**src/rtl/rr_arb_pkg.sv**
```systemverilog
// rr_arb_pkg: constants and types shared by the round-robin grant controller
// and its mask generator.
package rr_arb_pkg;

  localparam int N_REQ        = 4;
  localparam int DEF_MAX_HOLD = 16;

  typedef enum logic {
    IDLE  = 1'b0,
    GRANT = 1'b1
  } state_t;

endpackage : rr_arb_pkg

```
**src/rtl/rr_mask_gen.sv**
```systemverilog
// rr_mask_gen: round-robin mask register and masked-request mux.
// The mask keeps only the request lines strictly above the most recent
// winner.  When no masked request is pending, the raw request vector is
// passed through so the search wraps around to index 0.
module rr_mask_gen
  import rr_arb_pkg::*;
(
  input  logic             clk,
  input  logic             reset_n,
  input  logic [N_REQ-1:0] i_req,
  input  logic             i_load,
  input  logic [N_REQ-1:0] i_gnt_onehot,
  output logic [N_REQ-1:0] o_pri_in
);

  logic [N_REQ-1:0] r_mask;
  logic [N_REQ-1:0] w_below;
  logic [N_REQ-1:0] w_masked;

  // For a one-hot winner g, (g | (g - 1)) covers g and every lower bit,
  // so its complement is exactly the bits strictly above the winner.
  assign w_below  = i_gnt_onehot - {{(N_REQ-1){1'b0}}, 1'b1};
  assign w_masked = i_req & r_mask;

  // Masked requests take precedence; an empty masked set falls back to req.
  always_comb begin
    o_pri_in = i_req;
    if (|w_masked) begin
      o_pri_in = w_masked;
    end
  end

  // Mask register: all-ones after reset, reloaded on every new grant.
  always_ff @(posedge clk or negedge reset_n) begin
    if (!reset_n) begin
      r_mask <= '1;
    end else if (i_load) begin
      r_mask <= ~(i_gnt_onehot | w_below);
    end
  end

endmodule : rr_mask_gen

```
**src/rtl/rr_grant_ctrl.sv**
```systemverilog
// rr_grant_ctrl: round-robin grant controller for four requesters.
// The lowest-index pick is done by an external priority stage: this block
// drives the rotated request vector on pri_in/pri_en and registers the
// one-hot answer from pri_out as the grant.  A grant is held while its
// owner keeps requesting; after a release there is one idle cycle before
// the next winner is loaded.
// Optional feature: define RR_TIMEOUT_EN to build an 8-bit hold counter
// that forces a release after MAX_HOLD consecutive grant cycles.
//
// Handshake: pri_en is a combinational request to the priority stage and is
// high only in IDLE with a pending request; pri_out is consumed on the same
// rising edge and must then be one-hot, otherwise err is set (sticky).
module rr_grant_ctrl
  import rr_arb_pkg::*;
#(
  parameter int MAX_HOLD = DEF_MAX_HOLD
) (
  input  logic             clk,
  input  logic             reset_n,
  input  logic [N_REQ-1:0] req,
  input  logic [N_REQ-1:0] pri_out,
  output logic [N_REQ-1:0] pri_in,
  output logic             pri_en,
  output logic [N_REQ-1:0] gnt,
  output logic             gnt_valid,
  output logic             err,
  output state_t           dbg_state
);

  // Elaboration-time guard on the hold limit.
  if ((MAX_HOLD < 2) || (MAX_HOLD > 255)) begin : g_bad_max_hold
    $error("rr_grant_ctrl: MAX_HOLD must be in 2..255");
  end

  state_t           r_state;
  logic [N_REQ-1:0] r_gnt;
  logic             r_gnt_valid;
  logic             r_err;

  logic             w_pri_onehot;
  logic             w_grant_load;
  logic             w_own_req;
  logic             w_timeout;

`ifdef RR_TIMEOUT_EN
  localparam logic [7:0] HOLD_LAST = 8'(MAX_HOLD - 1);

  logic [7:0] r_hold_cnt;

  assign w_timeout = (r_hold_cnt == HOLD_LAST);
`else
  assign w_timeout = 1'b0;
`endif

  // One-hot test: non-zero with no two bits set.
  assign w_pri_onehot = (pri_out != '0) &&
                        ((pri_out & (pri_out - {{(N_REQ-1){1'b0}}, 1'b1})) == '0);

  assign pri_en       = (r_state == IDLE) && (|req);
  assign w_grant_load = pri_en && w_pri_onehot;
  assign w_own_req    = |(req & r_gnt);

  assign gnt          = r_gnt;
  assign gnt_valid    = r_gnt_valid;
  assign err          = r_err;
  assign dbg_state    = r_state;

  rr_mask_gen u_mask_gen (
    .clk          (clk),
    .reset_n      (reset_n),
    .i_req        (req),
    .i_load       (w_grant_load),
    .i_gnt_onehot (pri_out),
    .o_pri_in     (pri_in)
  );

  // Grant FSM with registered grant, valid, error and hold counter.
  always_ff @(posedge clk or negedge reset_n) begin
    if (!reset_n) begin
      r_state     <= IDLE;
      r_gnt       <= '0;
      r_gnt_valid <= 1'b0;
      r_err       <= 1'b0;
`ifdef RR_TIMEOUT_EN
      r_hold_cnt  <= 8'd0;
`endif
    end else begin
      case (r_state)
        IDLE: begin
          if (pri_en) begin
            if (w_pri_onehot) begin
              r_gnt       <= pri_out;
              r_gnt_valid <= 1'b1;
              r_state     <= GRANT;
`ifdef RR_TIMEOUT_EN
              r_hold_cnt  <= 8'd0;
`endif
            end else begin
              // Priority stage broke the one-hot contract: flag and stay idle.
              r_err <= 1'b1;
            end
          end
        end
        GRANT: begin
          if (!w_own_req || w_timeout) begin
            r_gnt       <= '0;
            r_gnt_valid <= 1'b0;
            r_state     <= IDLE;
          end else begin
`ifdef RR_TIMEOUT_EN
            r_hold_cnt  <= r_hold_cnt + 8'd1;
`endif
          end
        end
        default: begin
          r_state <= IDLE;
        end
      endcase
    end
  end

endmodule : rr_grant_ctrl

```
**config.mk**
```make
export PLATFORM = asap7
export DESIGN_NAME = rr_grant_ctrl
export DESIGN_NICKNAME = d
export VERILOG_FILES = /design/src/rtl/rr_arb_pkg.sv /design/src/rtl/rr_mask_gen.sv /design/src/rtl/rr_grant_ctrl.sv
export SDC_FILE = /design/constraint.sdc
export NUM_CORES = 1
export LEC_CHECK = 0
export BUFFER_PORTS_ARGS = -buffer_cell BUFx2_ASAP7_75t_R
export CAP_MARGIN = 20
export CORE_MARGIN = 1.5
export CORE_UTILIZATION = 45
export CORNER = WC
export DETAILED_ROUTE_END_ITERATION = 10
export PLACE_DENSITY = 0.77
export SYNTH_ARGS = -nofsm -noshare
export SYNTH_HDL_FRONTEND = slang
export SYNTH_SLANG_ARGS = --single-unit
```
**constraint.sdc**
```tcl
# times in ps, capacitances in fF
create_clock -name clk -period 840 [get_ports clk]
set_input_delay 168 -clock clk [delete_from_list [all_inputs] [get_ports clk]]
set_output_delay 168 -clock clk [all_outputs]
set_load 0.5 [all_outputs]
```
==> results of run 1 <==
[registers in the layout, indices dropped and copies added (netlist names)]
signal,cells
err,1
gnt_valid,1
dbg_state,1
u_mask_gen.r_mask,4
gnt,4
[final timing paths]
kind	startpoint	endpoint	slack (ps)	cells after the start
max in group asynchronous	reset_n	u_mask_gen.r_mask[0]	679	1
hold reg to reg	u_mask_gen.r_mask[3]	u_mask_gen.r_mask[3]	85	1
setup reg to reg	dbg_state	u_mask_gen.r_mask[2]	493	4
hold / removal	u_mask_gen.r_mask[3]	u_mask_gen.r_mask[3]	85	1
setup / recovery	req[1]	pri_in[0]	313	6
min in group asynchronous	reset_n	dbg_state	108	1
[power by group]
part	internal [W]	switching (W)	leakage, nW
Clock	0.00000374	0.00000385	3.77
Sequential	0.0000186	0.00000240	26.4
Combinational	0.0000159	0.0000125	75.7
Total	0.0000382	0.0000188	106
[layer usage]
layer | part of all wire, % | up-vias | wire (um) | GRT usage [%]
M7 | 0 | - | 0 | 0
M6 | 0 | 0 | 0 | 0
M5 | 6.5 | 0 | 11 | 2.95
M4 | 10 | 14 | 17 | 1.30
M3 | 45 | 35 | 76 | 7.61
M2 | 38 | 362 | 64 | 8.01
M1 | - | 273 | - | -
[logic make-up (layout without fill, tap and decap cells)]
kind of cell,Yosys count,in the layout,share of synthesized area [%]
xor+xnor,1,1,1.78
simple gates,10,10,10.5
other cells,1,11,0.485
compound gates,27,27,32.0
buf+inv,16,40,9.05
flops,11,11,46.2
[synthesized netlist by cell type (all sizes together)]
library cell	number
AO21	6
AOI21	2
OA21	10
XOR2	1
BUF	1
INV	15
DFFASRHQN	11
AO22	3
OAI21	4
TIEHI	1
NAND2	3
OR3	2
NOR2	1
OR4	1
AND2	2
OA211	2
OR2	1
[worst max-delay path, cell delays in order]
cell,delay [ps]
BUFx2,29
AO22x1,44
AOI21x1,23
OA21x2,39
OA21x2,32
BUFx2,25
[final cells by class]
type                    count  area [um^2]  area share, %
multi-input cells          38         3.99           33.1
inverters                  15        0.671           5.56
clock buffers               4        0.292           2.42
tie cells                  11        0.481           3.99
repair buffers             21         1.53           12.7
flip-flops and latches     11         4.17           34.5
well taps                  32        0.933           7.73
[per-stage QoR]
stage | std cells | utilization, % | setup slack, ps | hold slack (ps) | instance area (um^2)
after CTS | 132 | 63.1 | 312 | 85.3 | 12.1
final | 132 | 63.1 | 313 | 84.7 | 12.1
after global routing | 132 | 63.1 | 306 | 89.6 | 12.1
after floorplan | 76 | - | 375 | 79.8 | 9.46
after global placement | 128 | 61.6 | 315 | 83.7 | 11.8
after detailed placement | 128 | 61.6 | 312 | 86.0 | 11.8
[layout by cell type, fill, tap and decap left out, drive strengths merged]
master / netlist / final
BUF: 1 / 25
OAI21: 4 / 4
AND2: 2 / 2
OR3: 2 / 2
OA21: 10 / 10
AO21: 6 / 6
DFFASRHQN: 11 / 11
NOR2: 1 / 1
INV: 15 / 15
AO22: 3 / 3
OR4: 1 / 1
XOR2: 1 / 1
OA211: 2 / 2
TIEHI: 1 / 11
OR2: 1 / 1
AOI21: 2 / 2
NAND2: 3 / 3
==> flow_summary.json, run 1 <==
{
  "fin_skew_ps": 4.22,
  "pwr_density_cell_nw_per_um2": 4730,
  "synthesis.area_um2": 9.03,
  "ys_types": 20,
  "gp_congestion": 0.463,
  "postSynthCellCount": 66,
  "drv_cap": 0,
  "core_region_area_um2": 19.1,
  "finalCritPeriodShare_pct": 62.8,
  "hold_viol": 0,
  "fmax_ghz": 1.90,
  "synth_seq_cells": 11,
  "routed_wl_um": 169,
  "run_status": "finished, final reports clean",
  "num_antenna_cells": 0,
  "period_minus_slack_ps": 527,
  "initial_core_util_pct": 47.2,
  "wl_per_cell_um": 1.28,
  "ys_top_cells_by_area": "DFFASRHQNx1, OA21x2, INVx1, OAI21x1, AO21x1",
  "critPathKind": "in2out",
  "cts_setup_buffers": 0,
  "end_kind": "output pin",
  "cts-resized-gates": 0,
  "die_area_um2": 55.9,
  "hp-class": "reg2reg",
  "cts_root_buffer": "BUFx2",
  "ctsHoldBuffers": 0,
  "io_buffers": 21,
  "drive_gt1_share_pct": 43.0,
  "path_clk_slew_ps": 31,
  "drc": 0,
  "setup_viol": 0,
  "path_max_fanout": 4,
  "fill_cells": 139,
  "power_w": 0.0000571,
  "grt_pass1_vias": 637,
  "synth.top_cell.area_share_pct": 46.2,
  "finalMaxSlewViolations": 0,
  "numCtsBuffers": 3,
  "fp.dieH_um": 7.48,
  "p_leak_nw": 106,
  "yosysWarnings": 1,
  "postSynthAreaPerCell_um2": 0.137,
  "clockBufferDepth": 2,
  "synth_seq_area_share_pct": 46.2,
  "htreeDepth": 1,
  "cts_tree": "built",
  "cts.sinks": 11,
  "rsz0062_at_grt": "no",
  "hpwlAfterDp_um": 145,
  "grtUsageTotal_pct": 4.04,
  "cp_data_required_time_ps": 672,
  "grt_overflow_total": 0,
  "drtPass1Iterations": 2,
  "area_growth_pct": 33.8,
  "cp.arrival_ps": 359,
  "vias_per_cell": 5.18,
  "worst_pin_slew_ps": 81.6,
  "die_w_um": 7.48,
  "rows": 16,
  "drt-initial-drc-count": 21,
  "clock_latency_ps": 59,
  "nets": 111,
  "grt_start_max_net_pins": 12,
  "ant_nets": 0,
  "vias": 684,
  "setup_tns_ps": 0,
  "cp-start-kind": "input port",
  "yosysTopAreaCell": "DFFASRHQNx1",
  "grt_pass1_wl_um": 290,
  "io_pins": 22,
  "ir_drop_uv": 1670,
  "relSlewSlack_pct": 74.5
}
No activity file was read; power rests on OpenSTA's default activity.
==> run 2, diff against run 1 <==
--- a/config.mk
+++ b/config.mk
@@ -5,13 +5,14 @@
 export SDC_FILE = /design/constraint.sdc
 export NUM_CORES = 1
 export LEC_CHECK = 0
+export ABC_AREA = 1
 export BUFFER_PORTS_ARGS = -buffer_cell BUFx2_ASAP7_75t_R
 export CAP_MARGIN = 20
 export CORE_MARGIN = 1.5
 export CORE_UTILIZATION = 45
 export CORNER = WC
 export DETAILED_ROUTE_END_ITERATION = 10
-export PLACE_DENSITY = 0.77
+export PLACE_DENSITY = 0.76
 export SYNTH_ARGS = -nofsm -noshare
 export SYNTH_HDL_FRONTEND = slang
 export SYNTH_SLANG_ARGS = --single-unit
==> constraint.sdc (replaced) <==
# times in ps, capacitances in fF
create_clock -name clk -period 530 [get_ports clk]
set_input_delay 106 -clock clk [delete_from_list [all_inputs] [get_ports clk]]
set_output_delay 106 -clock clk [all_outputs]
set_load 0.5 [all_outputs]
==> flow_summary.json, run 2 <==
{
  "run_status": "finished, final reports clean",
  "area_growth_pct": 29.4,
  "ys.flop_type": "DFFASRHQNx1",
  "cts_setup_buffers": 0,
  "ys_types": 16,
  "vias": 720,
  "nets": 122,
  "rows": 17,
  "num_antenna_cells": 0,
  "cts_root_buffer": "BUFx2",
  "clockPowerShare_pct": 13.4,
  "postSynthCellCount": 77,
  "power_w": 0.0000884,
  "layout_commonest_cell": "BUFx2",
  "combPwrFrac_pct": 46.7,
  "hpwlAfterDp_um": 163,
  "initial_core_util_pct": 47.6,
  "yosysWarnings": 1,
  "cp.arrival_ps": 352,
  "end_kind": "output pin",
  "cts.sinks": 11,
  "io_buffers": 21,
  "grt_overflow_total": 0,
  "htreeDepth": 1,
  "p_leak_nw": 116,
  "grtUsageTotal_pct": 4.07,
  "setup_tns_ps": 0,
  "period_minus_slack_ps": 458,
  "pwr_density_cell_nw_per_um2": 6510,
  "drive_gt1_share_pct": 29.7,
  "finalMaxSlewViolations": 0,
  "numCtsBuffers": 3,
  "core_region_area_um2": 22.1,
  "relSlewSlack_pct": 63.7,
  "grt_pass1_vias": 728,
  "drtPass1Iterations": 2,
  "fill_cells": 129,
  "seq_power_share_pct": 39.9,
  "hold_viol": 0,
  "setup_viol": 0,
  "synth_seq_area_share_pct": 39.7,
  "internal_power_w": 0.0000524,
  "ant_nets": 0,
  "grt_start_max_net_pins": 12,
  "worst_pin_slew_ps": 116,
  "wl_per_cell_um": 1.26,
  "fp.dieH_um": 7.83,
  "ys_top_cells_by_area": "DFFASRHQNx1, NAND3x1, AOI21x1, OAI21x1, NOR2x1",
  "io_pins": 22,
  "rsz0062_at_grt": "no",
  "post-place-ws_ps": 88.5,
  "finalCritPeriodShare_pct": 86.4,
  "cp_data_required_time_ps": 424,
  "yosysTopAreaCell": "DFFASRHQNx1",
  "drc": 0,
  "synth.top_cell.area_share_pct": 39.7,
  "fin_skew_ps": 3.89,
  "routed_wl_um": 182,
  "postSynthAreaPerCell_um2": 0.136,
  "finalWorstSetupSlack_ps": 72.0,
  "final_cell_mix": "BUFx2, INVx1, DFFASRHQNx1, TIEHIx1",
  "synthArstFlopShare_pct": 100,
  "synth_seq_cells": 11,
  "grt_use_m3_pct": 7.70,
  "cp-start-kind": "flop",
  "cts_tree": "built",
  "p_sw_share_pct": 40.6,
  "gp_congestion": 0.468,
  "clock_latency_ps": 57,
  "synthesis.area_um2": 10.5,
  "path_clk_slew_ps": 30,
  "busiest_layer": "M2",
  "ir_drop_uv": 2920,
  "clockBufferDepth": 2,
  "drv_cap": 0,
  "vias_per_cell": 4.97,
  "die_w_um": 7.83,
  "grt_pass1_wl_um": 322,
  "m2_usage_pct": 9.59,
  "p_switching_w": 0.0000359,
  "path_max_fanout": 3,
  "drt-initial-drc-count": 11,
  "grt_use_m4_pct": 0.895,
  "ctsHoldBuffers": 0,
  "die_area_um2": 61.3,
  "fmax_ghz": 2.18,
  "hp-class": "in2async",
  "ys_top_cells_by_count": "INVx1, DFFASRHQNx1, AOI21x1, OAI21x1, NOR2x1",
  "synth.most_common_cell": "INVx1",
  "critPathKind": "reg2out",
  "cts-resized-gates": 0
}
## run 2: cell count changes in the layout (fill, tap and decap cells not counted), sizes merged, moves of 2 or more
cell	delta
OA21	-10
NOR2	+9
AOI21	+7
NAND3	+7
OAI21	+5
INV	+4
AO21	-3
AO22	-3
AND2	-2
AOI22	+2
OA211	-2
## run 2: critical path, cell delays in order (launching register included)
cell and delay (ps):
DFFASRHQNx1 110, NOR2x1 31, OR3x1 54, AO21x1 49, AOI21x1 21, BUFx2 30
## run 2: layout make-up
type / instances / area [um^2] / area share [%]
multi-input cells: 44 / 5.16 / 38.0
flip-flops and latches: 11 / 4.17 / 30.7
repair buffers: 22 / 1.60 / 11.8
well taps: 34 / 0.991 / 7.30
inverters: 19 / 0.889 / 6.55
tie cells: 11 / 0.481 / 3.54
clock buffers: 4 / 0.292 / 2.15
## run 2: cells by family after synthesis
group	Yosys count	synth area share [%]
compound gates	23	25.3
fa+ha+maj	1	1.25
buf+inv	21	10.7
flops	11	39.7
other cells	1	0.417
simple gates	20	22.6
## run 2: power groups by stage
stage	Clock, W	Combinational, W	Sequential [W]
detailed placement	0	0.0000420	0.0000358
global route	0.0000126	0.0000444	0.0000359
floorplan	0	0.0000302	0.0000347
finish	0.0000118	0.0000413	0.0000352
CTS	0.0000120	0.0000421	0.0000353
global placement	0	0.0000415	0.0000355
## run 2: worst paths after layout
path	depth (start not counted)	slack [ps]	endpoint	start
min	1	48	gnt[3]	reset_n
max in group asynchronous	1	429	u_mask_gen.r_mask[3]	reset_n
max	5	72	pri_in[0]	u_mask_gen.r_mask[1]
max reg2reg	5	239	u_mask_gen.r_mask[1]	dbg_state
min in group clk	2	75	u_mask_gen.r_mask[3]	pri_out[3]
min reg2reg	1	82	gnt[0]	gnt[0]
## run 2: per-layer routing
layer / routed length (um) / share of wire, %
M4: 15 / 8.2
M7: 0 / 0
M6: 0 / 0
M5: 7 / 3.8
M2: 77 / 42
M3: 81 / 45
## run 2: per-stage QoR
stage               hold slack [ps]  util [%]  std cells  cell area, um^2
floorplan                      63.2         -         87             10.9
global placement               82.6      60.3        141             13.3
detailed placement             84.0      60.3        141             13.3
CTS                            47.9      61.6        145             13.6
global route                   46.6      61.6        145             13.6
finish                         48.5      61.6        145             13.6
==> run 3, diff against run 2 <==
--- a/config.mk
+++ b/config.mk
@@ -8,6 +8,7 @@
 export ABC_AREA = 1
 export BUFFER_PORTS_ARGS = -buffer_cell BUFx2_ASAP7_75t_R
 export CAP_MARGIN = 20
+export CORE_ASPECT_RATIO = 0.7
 export CORE_MARGIN = 1.5
 export CORE_UTILIZATION = 45
 export CORNER = WC
==> flow_summary.json, run 3 (synthesis results as in run 2) <==
{
  "path_clk_slew_ps": 36,
  "stdcell_area_um2": 13.5,
  "ant_nets": 0,
  "drt-initial-drc-count": 26,
  "die_area_um2": 61.8,
  "clockBufferDepth": 2,
  "grt_overflow_total": 0,
  "cts_root_buffer": "BUFx2",
  "r2r_slack_ps": 207,
  "cp.arrival_ps": 361,
  "end_kind": "output pin",
  "core_region_area_um2": 21.6,
  "cp_data_required_time_ps": 424,
  "grt_pass1_vias": 779,
  "vias_per_cell": 5.65,
  "initial_core_util_pct": 48.5,
  "num_antenna_cells": 0,
  "finalMaxSlewViolations": 0,
  "setup_viol": 0,
  "fin_cells": 139,
  "placed_area_um2": 13.1,
  "crit_slowest_cell": "DFFASRHQNx1",
  "final_util_pct": 62.6,
  "routed_wl_um": 213,
  "cts_setup_buffers": 0,
  "htreeDepth": 1,
  "drtPass1Iterations": 2,
  "final_cell_mix": "BUFx2, INVx1, DFFASRHQNx1, TIEHIx1",
  "cp_slowest_stage_delay_ps": 114,
  "cts-resized-gates": 0,
  "crit_family": "flip-flops",
  "pwr_density_cell_nw_per_um2": 7000,
  "drc": 0,
  "fp.dieH_um": 7.04,
  "fmax_ghz": 2.14,
  "ctsHoldBuffers": 0,
  "placedCellCount": 135,
  "period_minus_slack_ps": 467,
  "grt_start_max_net_pins": 12,
  "nets": 122,
  "rsz0062_at_grt": "no",
  "r2r-end": "dbg_state",
  "numCtsBuffers": 3,
  "io_pins": 22,
  "worst_pin_slew_ps": 124,
  "crit_path_cell_trace": "NOR2x1 -> OR3x1 -> AO21x1 -> AOI21x1 -> BUFx2",
  "relSlewSlack_pct": 61.3,
  "vias": 786,
  "clock_latency_ps": 61,
  "drv_cap": 0,
  "die_w_um": 8.77,
  "cts.sinks": 11,
  "fin_skew_ps": 5.44,
  "cts_tree": "built",
  "hp-class": "in2async",
  "wl_per_cell_um": 1.53,
  "hold_viol": 0,
  "ir_drop_uv": 4530,
  "critPathKind": "reg2out",
  "grt_pass1_wl_um": 353,
  "reg2reg_from": "dbg_state",
  "drive_gt1_share_pct": 29.7,
  "rows": 14,
  "grtUsageTotal_pct": 4.51,
  "setup_tns_ps": 0,
  "cp-start-kind": "flop",
  "path_buf_inv": 1,
  "hpwlAfterDp_um": 183,
  "reg2regPathDepth": 6,
  "finalCritPeriodShare_pct": 88.0,
  "layout_commonest_cell": "BUFx2",
  "area_growth_pct": 29.0,
  "run_status": "finished, final reports clean",
  "p_leak_nw": 119,
  "path_max_fanout": 3,
  "io_buffers": 21,
  "gp_congestion": 0.487
}
[run 3: worst max path at each step]
stage | from | cells after the start | slack, ps | to
after CTS | u_mask_gen.r_mask[1] | 5 | 61 | pri_in[0]
after floorplan | req[1] | 5 | 164 | pri_in[0]
after global routing | u_mask_gen.r_mask[1] | 5 | 48 | pri_in[1]
after global placement | req[3] | 7 | 91 | pri_in[3]
final | u_mask_gen.r_mask[1] | 5 | 63 | pri_in[0]
after detailed placement | req[1] | 7 | 84 | pri_in[0]
[run 3: per-stage QoR]
stage | setup slack, ps | hold WS [ps] | total power (W)
after floorplan | 164 | 63.2 | 0.0000649
after CTS | 60.9 | 43.4 | 0.0000958
after detailed placement | 84.3 | 82.5 | 0.0000785
after global routing | 48.1 | 41.7 | 0.0000992
after global placement | 90.9 | 81.6 | 0.0000777
final | 63.4 | 45.0 | 0.0000949
[run 3: layout make-up]
type	count	area, um^2
Clock buffer	4	0.423
Fill cell	131	8.09
Inverter	19	0.889
Multi-Input combinational cell	44	5.16
Sequential cell	11	4.17
Tap cell	28	0.816
Tie cell	11	0.481
Timing Repair Buffer	22	1.60
[run 3: where the power goes]
group / internal, W / switching [W]
clock: 0.0000107 / 0.00000674
combinational: 0.0000183 / 0.0000240
sequential: 0.0000282 / 0.00000688
total: 0.0000571 / 0.0000376
[run 3: layer usage]
| metal | global-route usage (%) | routed length [um] | vias up |
|---|---|---|---|
| M1 | - | - | 299 |
| M2 | 9.48 | 81 | 430 |
| M3 | 7.80 | 96 | 45 |
| M4 | 3.09 | 23 | 12 |
| M5 | 1.94 | 12 | 0 |
| M6 | 0 | 0 | 0 |
| M7 | 0 | 0 | - |
